--- src/rtl/sm_pkg.sv ---
// Shared constants for the school MIPS subset: opcodes, R-type function codes
// and the ALU operation encoding used by the datapath decoder.
package sm_pkg;

    localparam logic [5:0] OP_RTYPE = 6'h00;
    localparam logic [5:0] OP_BEQ   = 6'h04;
    localparam logic [5:0] OP_BNE   = 6'h05;
    localparam logic [5:0] OP_ADDIU = 6'h09;
    localparam logic [5:0] OP_LUI   = 6'h0F;

    localparam logic [5:0] FN_SRL  = 6'h02;
    localparam logic [5:0] FN_ADDU = 6'h21;
    localparam logic [5:0] FN_SUBU = 6'h23;
    localparam logic [5:0] FN_OR   = 6'h25;
    localparam logic [5:0] FN_SLTU = 6'h2B;

    typedef enum logic [2:0] {
        ALU_ADD,
        ALU_SUB,
        ALU_OR,
        ALU_SRL,
        ALU_SLTU,
        ALU_LUI
    } aluOp_t;

    function automatic logic [31:0] signExtend(input logic [15:0] imm);
        return {{16{imm[15]}}, imm};
    endfunction

endpackage

--- src/rtl/school_mips_if.sv ---
// Board-facing bundle of the teaching CPU: divider control, the processor
// clock and the debug register read port.
interface school_mips_if;

    logic [3:0]  clk_devide;
    logic        clk_enable;
    logic        cpu_clk;
    logic [4:0]  reg_addr;
    logic [31:0] reg_data;

    modport master (
        output clk_devide,
        output clk_enable,
        output reg_addr,
        input  cpu_clk,
        input  reg_data
    );

    modport slave (
        input  clk_devide,
        input  clk_enable,
        input  reg_addr,
        output cpu_clk,
        output reg_data
    );

endinterface

--- src/rtl/sm_clk_divider.sv ---
// Free-running counter divider; cpu_clk is one selectable counter bit, or the
// board clock itself when the divider is bypassed for simulation.
module sm_clk_divider #(
    parameter int DIV_SHIFT  = 16,
    parameter int DIV_BYPASS = 0
) (
    input  logic       clk,
    input  logic       rst_n,
    input  logic [3:0] clk_devide,
    input  logic       clk_enable,
    output logic       cpu_clk
);

    localparam int CNT_W = DIV_SHIFT + 16;

    logic [CNT_W-1:0] count;
    logic             tapBit;

    always_ff @(posedge clk or posedge rst_n) begin
        if (rst_n)
            count <= '0;
        else if (clk_enable)
            count <= count + CNT_W'(1);
    end

    // Explicit mux over the 16 legal taps keeps the index in range for any DIV_SHIFT.
    always_comb begin
        tapBit = 1'b0;
        for (int i = 0; i < 16; i++) begin
            if (clk_devide == 4'(i))
                tapBit = count[DIV_SHIFT + i];
        end
    end

    assign cpu_clk = (DIV_BYPASS != 0) ? clk : tapBit;

endmodule

--- src/rtl/sm_cpu.sv ---
// Single-cycle datapath: decode, ALU, branch resolution and the program
// counter; every instruction retires on one rising clk edge.
module sm_cpu
    import sm_pkg::*;
(
    input  logic        clk,
    input  logic        rst_n,
    input  logic [31:0] instr,
    output logic [29:0] romAddr,
    input  logic [4:0]  regAddr,
    output logic [31:0] regData
);

    logic [31:0] pc;
    logic [31:0] pcPlus4;
    logic [31:0] pcNext;

    logic [5:0]  opcode;
    logic [4:0]  rs;
    logic [4:0]  rt;
    logic [4:0]  rd;
    logic [4:0]  shamt;
    logic [5:0]  funct;
    logic [15:0] imm;
    logic [31:0] sextImm;

    logic [31:0] rsVal;
    logic [31:0] rtVal;
    logic [31:0] srcB;
    logic [31:0] aluResult;

    logic        regWe;
    logic [4:0]  wAddr;
    aluOp_t      aluOp;
    logic        useImm;
    logic        takeBranch;

    assign opcode  = instr[31:26];
    assign rs      = instr[25:21];
    assign rt      = instr[20:16];
    assign rd      = instr[15:11];
    assign shamt   = instr[10:6];
    assign funct   = instr[5:0];
    assign imm     = instr[15:0];
    assign sextImm = signExtend(imm);

    sm_register_file rf (
        .clk     (clk),
        .rst_n   (rst_n),
        .rsAddr  (rs),
        .rtAddr  (rt),
        .dbgAddr (regAddr),
        .rsData  (rsVal),
        .rtData  (rtVal),
        .dbgData (regData),
        .we      (regWe),
        .wAddr   (wAddr),
        .wData   (aluResult)
    );

    // Unsupported opcodes and functs fall out as no-write, sequential pc.
    always_comb begin
        regWe      = 1'b0;
        wAddr      = rd;
        aluOp      = ALU_ADD;
        useImm     = 1'b0;
        takeBranch = 1'b0;
        case (opcode)
            OP_RTYPE: begin
                case (funct)
                    FN_ADDU: begin regWe = 1'b1; aluOp = ALU_ADD;  end
                    FN_SUBU: begin regWe = 1'b1; aluOp = ALU_SUB;  end
                    FN_OR:   begin regWe = 1'b1; aluOp = ALU_OR;   end
                    FN_SRL:  begin regWe = 1'b1; aluOp = ALU_SRL;  end
                    FN_SLTU: begin regWe = 1'b1; aluOp = ALU_SLTU; end
                    default: regWe = 1'b0;
                endcase
            end
            OP_ADDIU: begin
                regWe  = 1'b1;
                wAddr  = rt;
                useImm = 1'b1;
                aluOp  = ALU_ADD;
            end
            OP_LUI: begin
                regWe = 1'b1;
                wAddr = rt;
                aluOp = ALU_LUI;
            end
            OP_BEQ:  takeBranch = (rsVal == rtVal);
            OP_BNE:  takeBranch = (rsVal != rtVal);
            default: regWe = 1'b0;
        endcase
    end

    assign srcB = useImm ? sextImm : rtVal;

    always_comb begin
        case (aluOp)
            ALU_ADD:  aluResult = rsVal + srcB;
            ALU_SUB:  aluResult = rsVal - srcB;
            ALU_OR:   aluResult = rsVal | srcB;
            ALU_SRL:  aluResult = srcB >> shamt;
            ALU_SLTU: aluResult = {31'd0, (rsVal < srcB)};
            ALU_LUI:  aluResult = {imm, 16'h0000};
            default:  aluResult = rsVal + srcB;
        endcase
    end

    assign pcPlus4 = pc + 32'd4;
    assign pcNext  = takeBranch ? (pcPlus4 + {sextImm[29:0], 2'b00}) : pcPlus4;
    assign romAddr = pc[31:2];

    always_ff @(posedge clk or posedge rst_n) begin
        if (rst_n)
            pc <= '0;
        else
            pc <= pcNext;
    end

endmodule

--- src/rtl/sm_register_file.sv ---
// 32x32 register file: two operand read ports, one debug read port and one
// write port. r0 is hard-wired to zero.
module sm_register_file (
    input  logic        clk,
    input  logic        rst_n,
    input  logic [4:0]  rsAddr,
    input  logic [4:0]  rtAddr,
    input  logic [4:0]  dbgAddr,
    output logic [31:0] rsData,
    output logic [31:0] rtData,
    output logic [31:0] dbgData,
    input  logic        we,
    input  logic [4:0]  wAddr,
    input  logic [31:0] wData
);

    logic [31:0] rf [32];

    always_ff @(posedge clk or posedge rst_n) begin
        if (rst_n) begin
            for (int i = 0; i < 32; i++)
                rf[i] <= '0;
        end else if (we && (wAddr != 5'd0)) begin
            rf[wAddr] <= wData;
        end
    end

    assign rsData  = (rsAddr  == 5'd0) ? 32'd0 : rf[rsAddr];
    assign rtData  = (rtAddr  == 5'd0) ? 32'd0 : rf[rtAddr];
    assign dbgData = (dbgAddr == 5'd0) ? 32'd0 : rf[dbgAddr];

endmodule

--- src/rtl/sm_rom.sv ---
// Asynchronous-read instruction ROM; contents are loaded from a hex image.
module sm_rom #(
    parameter int WORDS = 64
) (
    input  logic [29:0] wordAddr,
    output logic [31:0] data
);

    localparam int AW = (WORDS > 1) ? $clog2(WORDS) : 1;

    logic [31:0]   rom [WORDS];
    logic [AW-1:0] index;

    assign index = AW'(wordAddr % 30'(WORDS));
    assign data  = rom[index];

endmodule

--- src/rtl/school_mips_top.sv ---
// Top of the teaching processor: clock divider, instruction ROM and the
// single-cycle CPU, with a debug register read port on the board bundle.
module school_mips_top #(
    parameter int DIV_SHIFT  = 16,
    parameter int DIV_BYPASS = 0,
    parameter int ROM_WORDS  = 64
) (
    input  logic         clk,
    input  logic         rst_n,
    school_mips_if.slave bus
);

    logic        cpuClk;
    logic [29:0] romAddr;
    logic [31:0] instr;

    sm_clk_divider #(
        .DIV_SHIFT  (DIV_SHIFT),
        .DIV_BYPASS (DIV_BYPASS)
    ) divider (
        .clk        (clk),
        .rst_n      (rst_n),
        .clk_devide (bus.clk_devide),
        .clk_enable (bus.clk_enable),
        .cpu_clk    (cpuClk)
    );

    assign bus.cpu_clk = cpuClk;

    sm_rom #(
        .WORDS (ROM_WORDS)
    ) reset_rom (
        .wordAddr (romAddr),
        .data     (instr)
    );

    sm_cpu cpu (
        .clk     (cpuClk),
        .rst_n   (rst_n),
        .instr   (instr),
        .romAddr (romAddr),
        .regAddr (bus.reg_addr),
        .regData (bus.reg_data)
    );

endmodule

--- src/flat_wrapper.sv ---
// flat-port wrapper written by rule: the top's interface ports become plain ports
module school_mips_top_flat 
#(
    parameter int DIV_SHIFT  = 16,
    parameter int DIV_BYPASS = 0,
    parameter int ROM_WORDS  = 64
)
  (clk, rst_n, bus_clk_devide, bus_clk_enable, bus_reg_addr, bus_cpu_clk, bus_reg_data);
  school_mips_if bus_i ();
  input  logic clk;
  input  logic rst_n;
  input wire logic [$bits(bus_i.clk_devide)-1:0] bus_clk_devide;
  input wire logic [$bits(bus_i.clk_enable)-1:0] bus_clk_enable;
  input wire logic [$bits(bus_i.reg_addr)-1:0] bus_reg_addr;
  output wire logic [$bits(bus_i.cpu_clk)-1:0] bus_cpu_clk;
  output wire logic [$bits(bus_i.reg_data)-1:0] bus_reg_data;
  assign bus_i.clk_devide = bus_clk_devide;
  assign bus_i.clk_enable = bus_clk_enable;
  assign bus_i.reg_addr = bus_reg_addr;
  assign bus_cpu_clk = bus_i.cpu_clk;
  assign bus_reg_data = bus_i.reg_data;
  school_mips_top #(.DIV_SHIFT(DIV_SHIFT), .DIV_BYPASS(DIV_BYPASS), .ROM_WORDS(ROM_WORDS)) u_core (.clk(clk), .rst_n(rst_n), .bus(bus_i));
endmodule
--- config.mk ---
export PLATFORM = asap7
export DESIGN_NAME = school_mips_top_flat
export DESIGN_NICKNAME = d
export VERILOG_FILES = /design/src/rtl/sm_pkg.sv /design/src/rtl/school_mips_if.sv /design/src/rtl/sm_clk_divider.sv /design/src/rtl/sm_cpu.sv /design/src/rtl/sm_register_file.sv /design/src/rtl/sm_rom.sv /design/src/rtl/school_mips_top.sv /design/src/flat_wrapper.sv
export SDC_FILE = /design/constraint.sdc
export NUM_CORES = 1
export LEC_CHECK = 0
export ABC_AREA = 1
export ABC_CLOCK_PERIOD_IN_PS = 1033
export BUFFER_PORTS_ARGS = -buffer_cell BUFx2_ASAP7_75t_R
export CORE_AREA = 1 1 9.8 7.4
export CORNER = WC
export DETAILED_ROUTE_END_ITERATION = 12
export DIE_AREA = 0 0 10.8 8.4
export GPL_ROUTABILITY_DRIVEN = 0
export GPL_TIMING_DRIVEN = 0
export PLACE_DENSITY = 0.84
export RECOVER_POWER = 50
export SYNTH_ARGS = -nofsm -noshare
export SYNTH_HDL_FRONTEND = slang
export SYNTH_SLANG_ARGS = --single-unit
export TNS_END_PERCENT = 5
--- constraint.sdc ---
# times in ps, capacitances in fF
create_clock -name clk -period 1033 [get_ports clk]
set_input_delay 103.3 -clock clk [delete_from_list [all_inputs] [get_ports clk]]
set_output_delay 103.3 -clock clk [all_outputs]
set_load 0.5 [all_outputs]
==> out/results.ini, run 1 <==
[critical_path]
rr_worst_depth=7
endpoint_kind=output port
critPathLaunchType=flop
slowest_stage=DFFASRHQNx1
critPathKind=reg2out
reg2reg_to=u_core.divider.count[29]
cp.arrival_ps=398
cp_max_fo=5
cp_slowest_stage_delay_ps=106
path_cells=INVx1, AO21x1, OR4x1, NAND2x1, OAI21x1, BUFx2
crit_required_ps=930
timing.rr.start=u_core.divider.count[17]
path_delay_family=flip-flops
regToRegSetupSlack_ps=606
crit_buf_inv=2

[placed_design]
hpwl_um=397
portBuffers=5

[die]
dieWidth_um=10.8
core-area_um2=54.3
start_util_pct=58.1
num_rows=23
dieArea_um2=90.7
num_io_pins=45
dieHeight_um=8.40

[grt]
first_global_vias=1857
grt_max_degree=22
grt_use_total_pct=7.28
grt_pass1_wl_um=821
gr-total-overflow=0

[timing]
setup_tns_ps=0
rsz0062_at_grt=no
slew_viol_final=0
fin_crit_ps=501
slew_headroom_pct=52.4
skew_ps=9.03
period_share_pct=48.5
hold_slack_ps=35.8
fmax_mhz=2000
finalHoldViolations=0
tightest_slew_ps=152
setup-violations-final=0

[layout]
largest_reg_flops=32
nFillCells=294
diodes=0
layout.nets=317
area_growth_pct=17.2
top_register=u_core.divider.count
final_util_pct=68.1
drive_gt1_share_pct=32.4
largestRegisters=u_core.divider.count (32)

[clocking]
cts_tree=done
ctsHoldBuffers=0
htreeDepth=2
clkSinkCount=32
path_clk_slew_ps=50
postCtsSetupBuffers=0
clock_latency_ps=78
cts_buffers=5
cts_root_buf=BUFx2
cts_resized=0
cts_buffer_depth=2

[pwr]
p_per_area_mw_per_mm2=2470
cellLeakagePower_nw=392
power_uw=91.5
ir_drop_mv=1.50

[synthesis]
synth_area_leaders=DFFASRHQNx1, NOR2x1, BUFx2
yosysMostFrequentCell=BUFx2
yosys_most_used_dff=DFFASRHQNx1
netlist_area_um2=31.5
syn_avg_cell_area_um2=0.137
yosysSeqAreaShare_pct=38.5
ys_top_cells_by_count=BUFx2, DFFASRHQNx1, NOR2x1
synthArstFlopShare_pct=100
yosysTopAreaCell=DFFASRHQNx1
netlist_instances=230
synth_warnings=2
ys_types=34
yosysTopAreaCellShare_pct=38.5
ys_ff_latch=32

[detailed_routing]
wl_per_cell_um=1.36
first_pass_iters=3
wl_um=477
route.detailed.drc=0
drt_iter0_markers=46
ant_nets=0
vias_per_cell=5.56
vias=1957

[hold_path]
hold-path-cell-count=2
hold_end=u_core.divider.count[1]
hp-class=in2reg
min_from=bus_clk_enable

[job]
drv_cap=0

[run_status]
status=finished, final reports clean

-- cells in the final DEF (no fill, tap or decap), types with 7 or more instances in the layout --
| cell type | instances |
|---|---|
| AOI21x1 | 7 |
| NAND2x1 | 17 |
| BUFx2 | 44 |
| XOR2x2 | 15 |
| TIEHIx1 | 32 |
| TIELOx1 | 32 |
| DFFASRHQNx1 | 32 |
| NOR2x1 | 30 |
| AND2x2 | 7 |
| INVx1 | 27 |
-- power by group --
part | total [mW] | internal (mW) | switching [mW]
clock | 0.0225 | 0.0127 | 0.00979
combinational | 0.0307 | 0.0132 | 0.0172
sequential | 0.0383 | 0.0320 | 0.00622
-- cell type report --
| type | count | area (um2) | area share (%) |
|---|---|---|---|
| tie | 64 | 2.80 | 7.57 |
| sequential | 32 | 12.1 | 32.8 |
| timing repair buffer | 6 | 0.437 | 1.18 |
| inverter | 29 | 1.33 | 3.59 |
| tap | 46 | 1.34 | 3.63 |
| buffer | 34 | 2.55 | 6.90 |
| multi-input combinational | 133 | 15.4 | 41.8 |
| clock buffer | 8 | 0.948 | 2.56 |
-- worst reg2reg max path, delay by kind of cell (launching register included) --
| family | cells | stage delay [ps] |
|---|---|---|
| flops | 1 | 120 |
| xor+xnor | 1 | 54 |
| simple gates | 6 | 226 |
-- stage by stage --
| step | instances | setup slack, ps | cell area [um2] |
|---|---|---|---|
| 5_1_grt | 352 | 515 | 37.0 |
| 4_1_cts | 352 | 530 | 37.2 |
| 6_report | 352 | 532 | 37.0 |
| 2_1_floorplan | 292 | 626 | 34.2 |
| 3_5_place_dp | 344 | 563 | 36.2 |
| 3_3_place_gp | 343 | 566 | 36.0 |
-- worst max path at each step --
stage                              from     endpoint  cells after the start
4_1_cts        u_core.divider.count[16]  bus_cpu_clk                      6
3_3_place_gp          bus_clk_devide[1]  bus_cpu_clk                      8
6_report       u_core.divider.count[16]  bus_cpu_clk                      6
5_1_grt        u_core.divider.count[16]  bus_cpu_clk                      6
3_5_place_dp          bus_clk_devide[1]  bus_cpu_clk                      8
2_1_floorplan         bus_clk_devide[0]  bus_cpu_clk                      7
-- kinds of logic after synthesis --
kind of cell / share of synthesized area [%]
buffers and inverters: 12.3
xor gates and xnor gates: 10.3
and+or+nand+nor: 31.5
DFF: 38.5
other: 0.277
AOI/OAI and AO/OA: 7.21
-- routing by layer --
| layer | part of all wire, % | GRT usage (%) | vias up | wire, um |
|---|---|---|---|---|
| M1 | - | - | 767 | - |
| M2 | 40 | 16.8 | 1043 | 189 |
| M3 | 45 | 13.2 | 112 | 217 |
| M4 | 9.2 | 2.79 | 35 | 44 |
| M5 | 5.2 | 3.14 | 0 | 25 |
| M6 | 0 | 0 | 0 | 0 |
| M7 | 0 | 0 | - | 0 |
Note: power is estimated with default switching activity, not from simulation.
==> run 2, diff against run 1 <==
ABC_CLOCK_PERIOD_IN_PS = 440   (was 1033)
CORE_AREA = 1 1 10.5 7.9   (was 1 1 9.8 7.4)
DIE_AREA = 0 0 11.5 8.9   (was 0 0 10.8 8.4)
PLACE_DENSITY = 0.77   (was 0.84)
clock period = 440 ps   (was 1033 ps; I/O delays follow)
==> out/results.ini, run 2 (synthesized netlist as in run 1, its figures left out) <==
[run_status]
status=finished, final reports clean

[critical_path]
endpoint_kind=flop
crit_required_ps=488  ; -442 ps
critPathLaunchType=flop
cp.arrival_ps=470  ; +72 ps
cp_max_fo=5  ; unchanged
critPathKind=reg2reg

[pwr]
p_per_area_mw_per_mm2=5450  ; +120%
pwr-share-seq_pct=44.0  ; +2.2 points
clock_power_share_pct=19.7  ; -4.9 points
cellLeakagePower_nw=392  ; +0.15%
switching_power_uw=76.7  ; +130%
ir_drop_mv=1.67  ; +12%
pwr-share-comb_pct=36.3  ; +2.8 points
p_sw_share_pct=37.8  ; +1.5 points
p_int_uw=126  ; +120%

[clocking]
path_clk_slew_ps=45  ; -4 ps
clkSinkCount=32  ; unchanged
htreeDepth=2  ; unchanged
cts_buffers=5  ; unchanged
cts_buffer_depth=2  ; unchanged
clock_latency_ps=74  ; -4 ps
cts_tree=done
cts_root_buf=BUFx2

[timing]
slew_viol_final=0  ; unchanged
setup_tns_ps=0  ; unchanged
finalHoldViolations=0  ; unchanged
setup-violations-final=0  ; unchanged
period_share_pct=95.8
slew_headroom_pct=49.0  ; -3.4 points
skew_ps=6.56  ; -2.48 ps
fmax_mhz=2370
fin_crit_ps=422
rsz0062_at_grt=no
tightest_slew_ps=163  ; +10.9 ps

[hold_path]
hp-class=in2async

[placed_design]
portBuffers=5  ; unchanged
dp.cells=348  ; +1.2%
post_dp_cell_area_um2=36.3  ; +0.32%
hpwl_um=399  ; +0.53%

[die]
start_util_pct=49.4  ; -8.6 points
dieWidth_um=11.5  ; +6.5%
dieArea_um2=102  ; +13%
num_rows=25  ; +8.7%
num_io_pins=45  ; unchanged
dieHeight_um=8.90  ; +6.0%
core-area_um2=63.8  ; +17%

[grt]
grt_use_m4_pct=1.86  ; -0.93 points
m2_usage_pct=14.0  ; -2.8 points
first_global_vias=1840  ; -0.92%
gr-total-overflow=0  ; unchanged
grt.busiest_layer=M2
gr-usage-m3_pct=11.4  ; -1.8 points
grt_use_total_pct=6.10  ; -1.2 points
grt_max_degree=22  ; unchanged
grt_pass1_wl_um=816  ; -0.61%

[detailed_routing]
vias=1882  ; -3.8%
wl_um=472  ; -1.0%
drt_iter0_markers=41  ; -11%
first_pass_iters=4  ; +1
wl_per_cell_um=1.31  ; -3.5%
ant_nets=0  ; unchanged
route.detailed.drc=0  ; unchanged
vias_per_cell=5.21  ; -6.2%

[layout]
mostFrequentLayoutCell=BUFx2
final_area_um2=37.2  ; +0.67%
top_register=u_core.divider.count
nFillCells=358  ; +22%
layout.nets=322  ; +1.6%
area_growth_pct=18.0
drive_gt1_share_pct=34.1  ; +1.7 points
layout_common_cells=BUFx2, TIELOx1, DFFASRHQNx1, TIEHIx1, NOR2x1
largest_reg_flops=32  ; unchanged
final_cells=361  ; +2.6%
diodes=0  ; unchanged
largestRegisters=u_core.divider.count (32)

[job]
drv_cap=0  ; unchanged

[run 2: cell count changes in the layout (fill, tap and decap cells not counted), sizes merged]
cell,before,now
BUF,48,53
[run 2: layer usage]
layer  part of all wire [%]  wire [um]
M3                       46        215
M7                        0          0
M6                        0          0
M2                       42        198
M5                      5.7         27
M4                      6.4         30
[run 2: area by class of cell]
cell class / count / area, um2 / area share [%]
flip-flops and latches: 32 / 12.1 / 32.6
tie cells: 64 / 2.80 / 7.52
repair buffers: 11 / 0.802 / 2.15
plain buffers: 34 / 2.55 / 6.85
multi-input cells: 133 / 15.4 / 41.5
clock buffers: 8 / 0.685 / 1.84
well taps: 50 / 1.46 / 3.92
inverters: 29 / 1.36 / 3.64
[run 2: worst paths after layout]
check | start | to | slack, ps | cells past startpoint
min in group clk | bus_clk_enable | u_core.divider.count[1] | 26 | 4
worst max register to register | u_core.divider.count[17] | u_core.divider.count[29] | 18 | 7
max in group asynchronous | rst_n | u_core.divider.count[11] | 249 | 4
worst min-delay path | rst_n | u_core.divider.count[29] | 26 | 3
worst max-delay path | u_core.divider.count[17] | u_core.divider.count[29] | 18 | 7
worst min register to register | u_core.divider.count[6] | u_core.divider.count[6] | 85 | 1
[run 2: power groups by stage]
stage / Sequential (mW) / Combinational, mW / Clock [mW]
6_report: 0.0893 / 0.0736 / 0.0400
3_3_place_gp: 0.0911 / 0.0703 / 0
5_1_grt: 0.0903 / 0.0784 / 0.0426
2_1_floorplan: 0.0899 / 0.0656 / 0
4_1_cts: 0.0896 / 0.0725 / 0.0407
3_5_place_dp: 0.0914 / 0.0719 / 0
[run 2: through the flow]
stage                     power (mW)  setup WS, ps  utilization [%]  hold slack (ps)
final                          0.203          18.4             58.4             25.8
after global routing           0.211          2.38             58.4             22.7
after CTS                      0.203          1.65             58.3            0.784
after detailed placement       0.163          22.7             57.0             65.1
after global placement         0.161          28.9             56.5             65.0
after floorplan                0.156          51.6                -             62.9
[run 2: critical path, cell delays in order (launching register included)]
cell and delay, ps:
DFFASRHQNx1 118, NOR2x1 50, NAND2x1 33, NOR2x1 26
AND2x2 43, NAND3x2 41, NOR3x1 28, XOR2x2 53
[run 2: timing repair]
item                       4_1_cts  5_1_grt
resized for setup                0        2
hold buffers                     2        1
setup endpoints to repair        0        2
setup buffers                    0        2
hold endpoints to repair        12        1
==> run 3, diff against run 2 <==
ABC_CLOCK_PERIOD_IN_PS = 470   (was 440)
CORE_AREA = 1 1 10.1 7.6   (was 1 1 10.5 7.9)
DIE_AREA = 0 0 11.1 8.6   (was 0 0 11.5 8.9)
PLACE_DENSITY = 0.8   (was 0.77)
clock period = 470 ps   (was 440 ps; I/O delays follow)
==> out/results.ini, run 3 (synthesized netlist as in run 1, its figures left out) <==
[run_status]
status=finished, final reports clean

[pwr]
pwr-share-seq_pct=43.8  ; -0.2 points
clock_power_share_pct=20.9  ; +1.2 points
p_per_area_mw_per_mm2=5170  ; -5.2%
pwr-share-comb_pct=35.3  ; -1.0 points
cellLeakagePower_nw=390  ; -0.72%
ir_drop_mv=1.86  ; +11%
switching_power_uw=74.5  ; -2.8%
p_sw_share_pct=38.9  ; +1.1 points
p_int_uw=117  ; -7.4%

[critical_path]
critPathKind=reg2out
crit_required_ps=423  ; -65 ps
cp.arrival_ps=400  ; -69 ps
rr_worst_depth=7  ; unchanged
regToRegSetupSlack_ps=46  ; +28 ps
endpoint_kind=output port
cp_max_fo=5  ; unchanged
critPathLaunchType=flop

[layout]
largest_reg_flops=32  ; unchanged
top_register=u_core.divider.count
area_growth_pct=17.4
drive_gt1_share_pct=33.0  ; -1.1 points
mostFrequentLayoutCell=BUFx2
nFillCells=350  ; -2.2%
diodes=0  ; unchanged
largestRegisters=u_core.divider.count (32)
layout_common_cells=BUFx2, TIELOx1, DFFASRHQNx1, TIEHIx1, NOR2x1
layout.nets=320  ; -0.62%
multi_input_area_um2=15.4  ; unchanged
seq_area_um2=12.1  ; unchanged
final_util_pct=63.0  ; +4.6 points

[timing]
slew_headroom_pct=36.1  ; -13 points
period_share_pct=95.2
setup-violations-final=0  ; unchanged
tightest_slew_ps=204  ; +41.4 ps
setup_tns_ps=0  ; unchanged
skew_ps=9.15  ; +2.60 ps
rsz0062_at_grt=no
slew_viol_final=0  ; unchanged
fin_crit_ps=447
finalHoldViolations=0  ; unchanged
fmax_mhz=2240

[die]
num_io_pins=45  ; unchanged
dieWidth_um=11.1  ; -3.5%
dieHeight_um=8.60  ; -3.4%
num_rows=24  ; -4.0%
start_util_pct=53.6  ; +4.2 points
core-area_um2=58.8  ; -7.8%
dieArea_um2=95.5  ; -6.7%

[grt]
first_global_vias=1814  ; -1.4%
gr-total-overflow=0  ; unchanged
grt_max_degree=18  ; -18%
grt_pass1_wl_um=798  ; -2.2%
grt_use_total_pct=6.54  ; +0.44 points

[placed_design]
hpwl_um=394  ; -1.3%
portBuffers=5  ; unchanged

[detailed_routing]
vias=1888  ; +0.32%
route.detailed.drc=0  ; unchanged
wl_per_cell_um=1.31  ; about the same
vias_per_cell=5.29  ; +1.4%
drt_iter0_markers=22  ; -46%
wl_um=467  ; -1.1%
ant_nets=0  ; unchanged
first_pass_iters=2  ; -2

[clocking]
clkSinkCount=32  ; unchanged
cts_root_buf=BUFx2
clock_latency_ps=79  ; +5 ps
cts_buffers=5  ; unchanged
cts_resized=0  ; unchanged
cts_buffer_depth=2  ; unchanged
cts_tree=done
path_clk_slew_ps=49  ; +4 ps
htreeDepth=2  ; unchanged

[job]
drv_cap=0  ; unchanged

[hold_path]
hold-path-cell-count=4
hp-class=in2reg

## run 3: cell count changes in the layout (fill, tap and decap cells not counted)
| cell | change |
|---|---|
| BUFx10 | +1 |
| BUFx2 | -4 |
| BUFx8 | -1 |
| INVx1 | +2 |
| INVx2 | -2 |
| INVx3 | +1 |
| INVx4 | +1 |
## run 3: metrics by stage
| stage | instances | total power, mW | setup WS (ps) | hold slack [ps] | instance area (um2) |
|---|---|---|---|---|---|
| 2_1_floorplan | 292 | 0.146 | 81.6 | 65.9 | 34.2 |
| 3_3_place_gp | 345 | 0.151 | 54.1 | 67.5 | 36.0 |
| 3_5_place_dp | 346 | 0.153 | 52.3 | 68.9 | 36.2 |
| 4_1_cts | 356 | 0.193 | 21.9 | 0.0739 | 37.1 |
| 5_1_grt | 357 | 0.199 | 5.18 | 19.6 | 37.0 |
| 6_report | 357 | 0.191 | 22.7 | 24.6 | 37.0 |
## run 3: routing by layer
metal / track usage (%) / up-vias / wire length [um]
M1: - / 773 / -
M5: 2.27 / 0 / 24
M6: 0 / 0 / 0
M4: 3.14 / 38 / 38
M2: 14.6 / 979 / 189
M7: 0 / - / 0
M3: 12.0 / 98 / 215
## run 3: worst paths after layout
kind,startpoint,end
setup / recovery,u_core.divider.count[16],bus_cpu_clk
hold / removal,bus_clk_enable,u_core.divider.count[1]
setup reg to reg,u_core.divider.count[17],u_core.divider.count[29]
hold reg to reg,u_core.divider.count[31],u_core.divider.count[31]
max in group asynchronous,rst_n,u_core.divider.count[13]
min in group asynchronous,rst_n,u_core.divider.count[25]
## run 3: power groups by stage
stage	logic, mW	clock network, mW	registers (mW)
floorplan	0.0614	0	0.0842
global placement	0.0659	0	0.0853
detailed placement	0.0675	0	0.0857
CTS	0.0678	0.0407	0.0840
global route	0.0715	0.0428	0.0850
finish	0.0676	0.0400	0.0839
## run 3: worst max-delay path, cell delays in order (launching register included)
cell and delay, ps:
DFFASRHQNx1 109, INVx1 42, AO21x1 40, OR4x1 61, NAND2x1 25, OAI21x1 16
BUFx2 30
## run 3: timing repair
action                    CTS  global route
setup buffers               0             0
hold endpoints to repair   16             1
hold buffers                2             1
## run 3: area by class of cell
class,instances,area share [%]
multi-input combinational,133,41.7
sequential,32,32.8
tie,64,7.56
buffer,34,6.89
tap,48,3.78
inverter,29,3.58
timing repair buffer,9,1.77
clock buffer,6,1.54
clock inverter,2,0.433
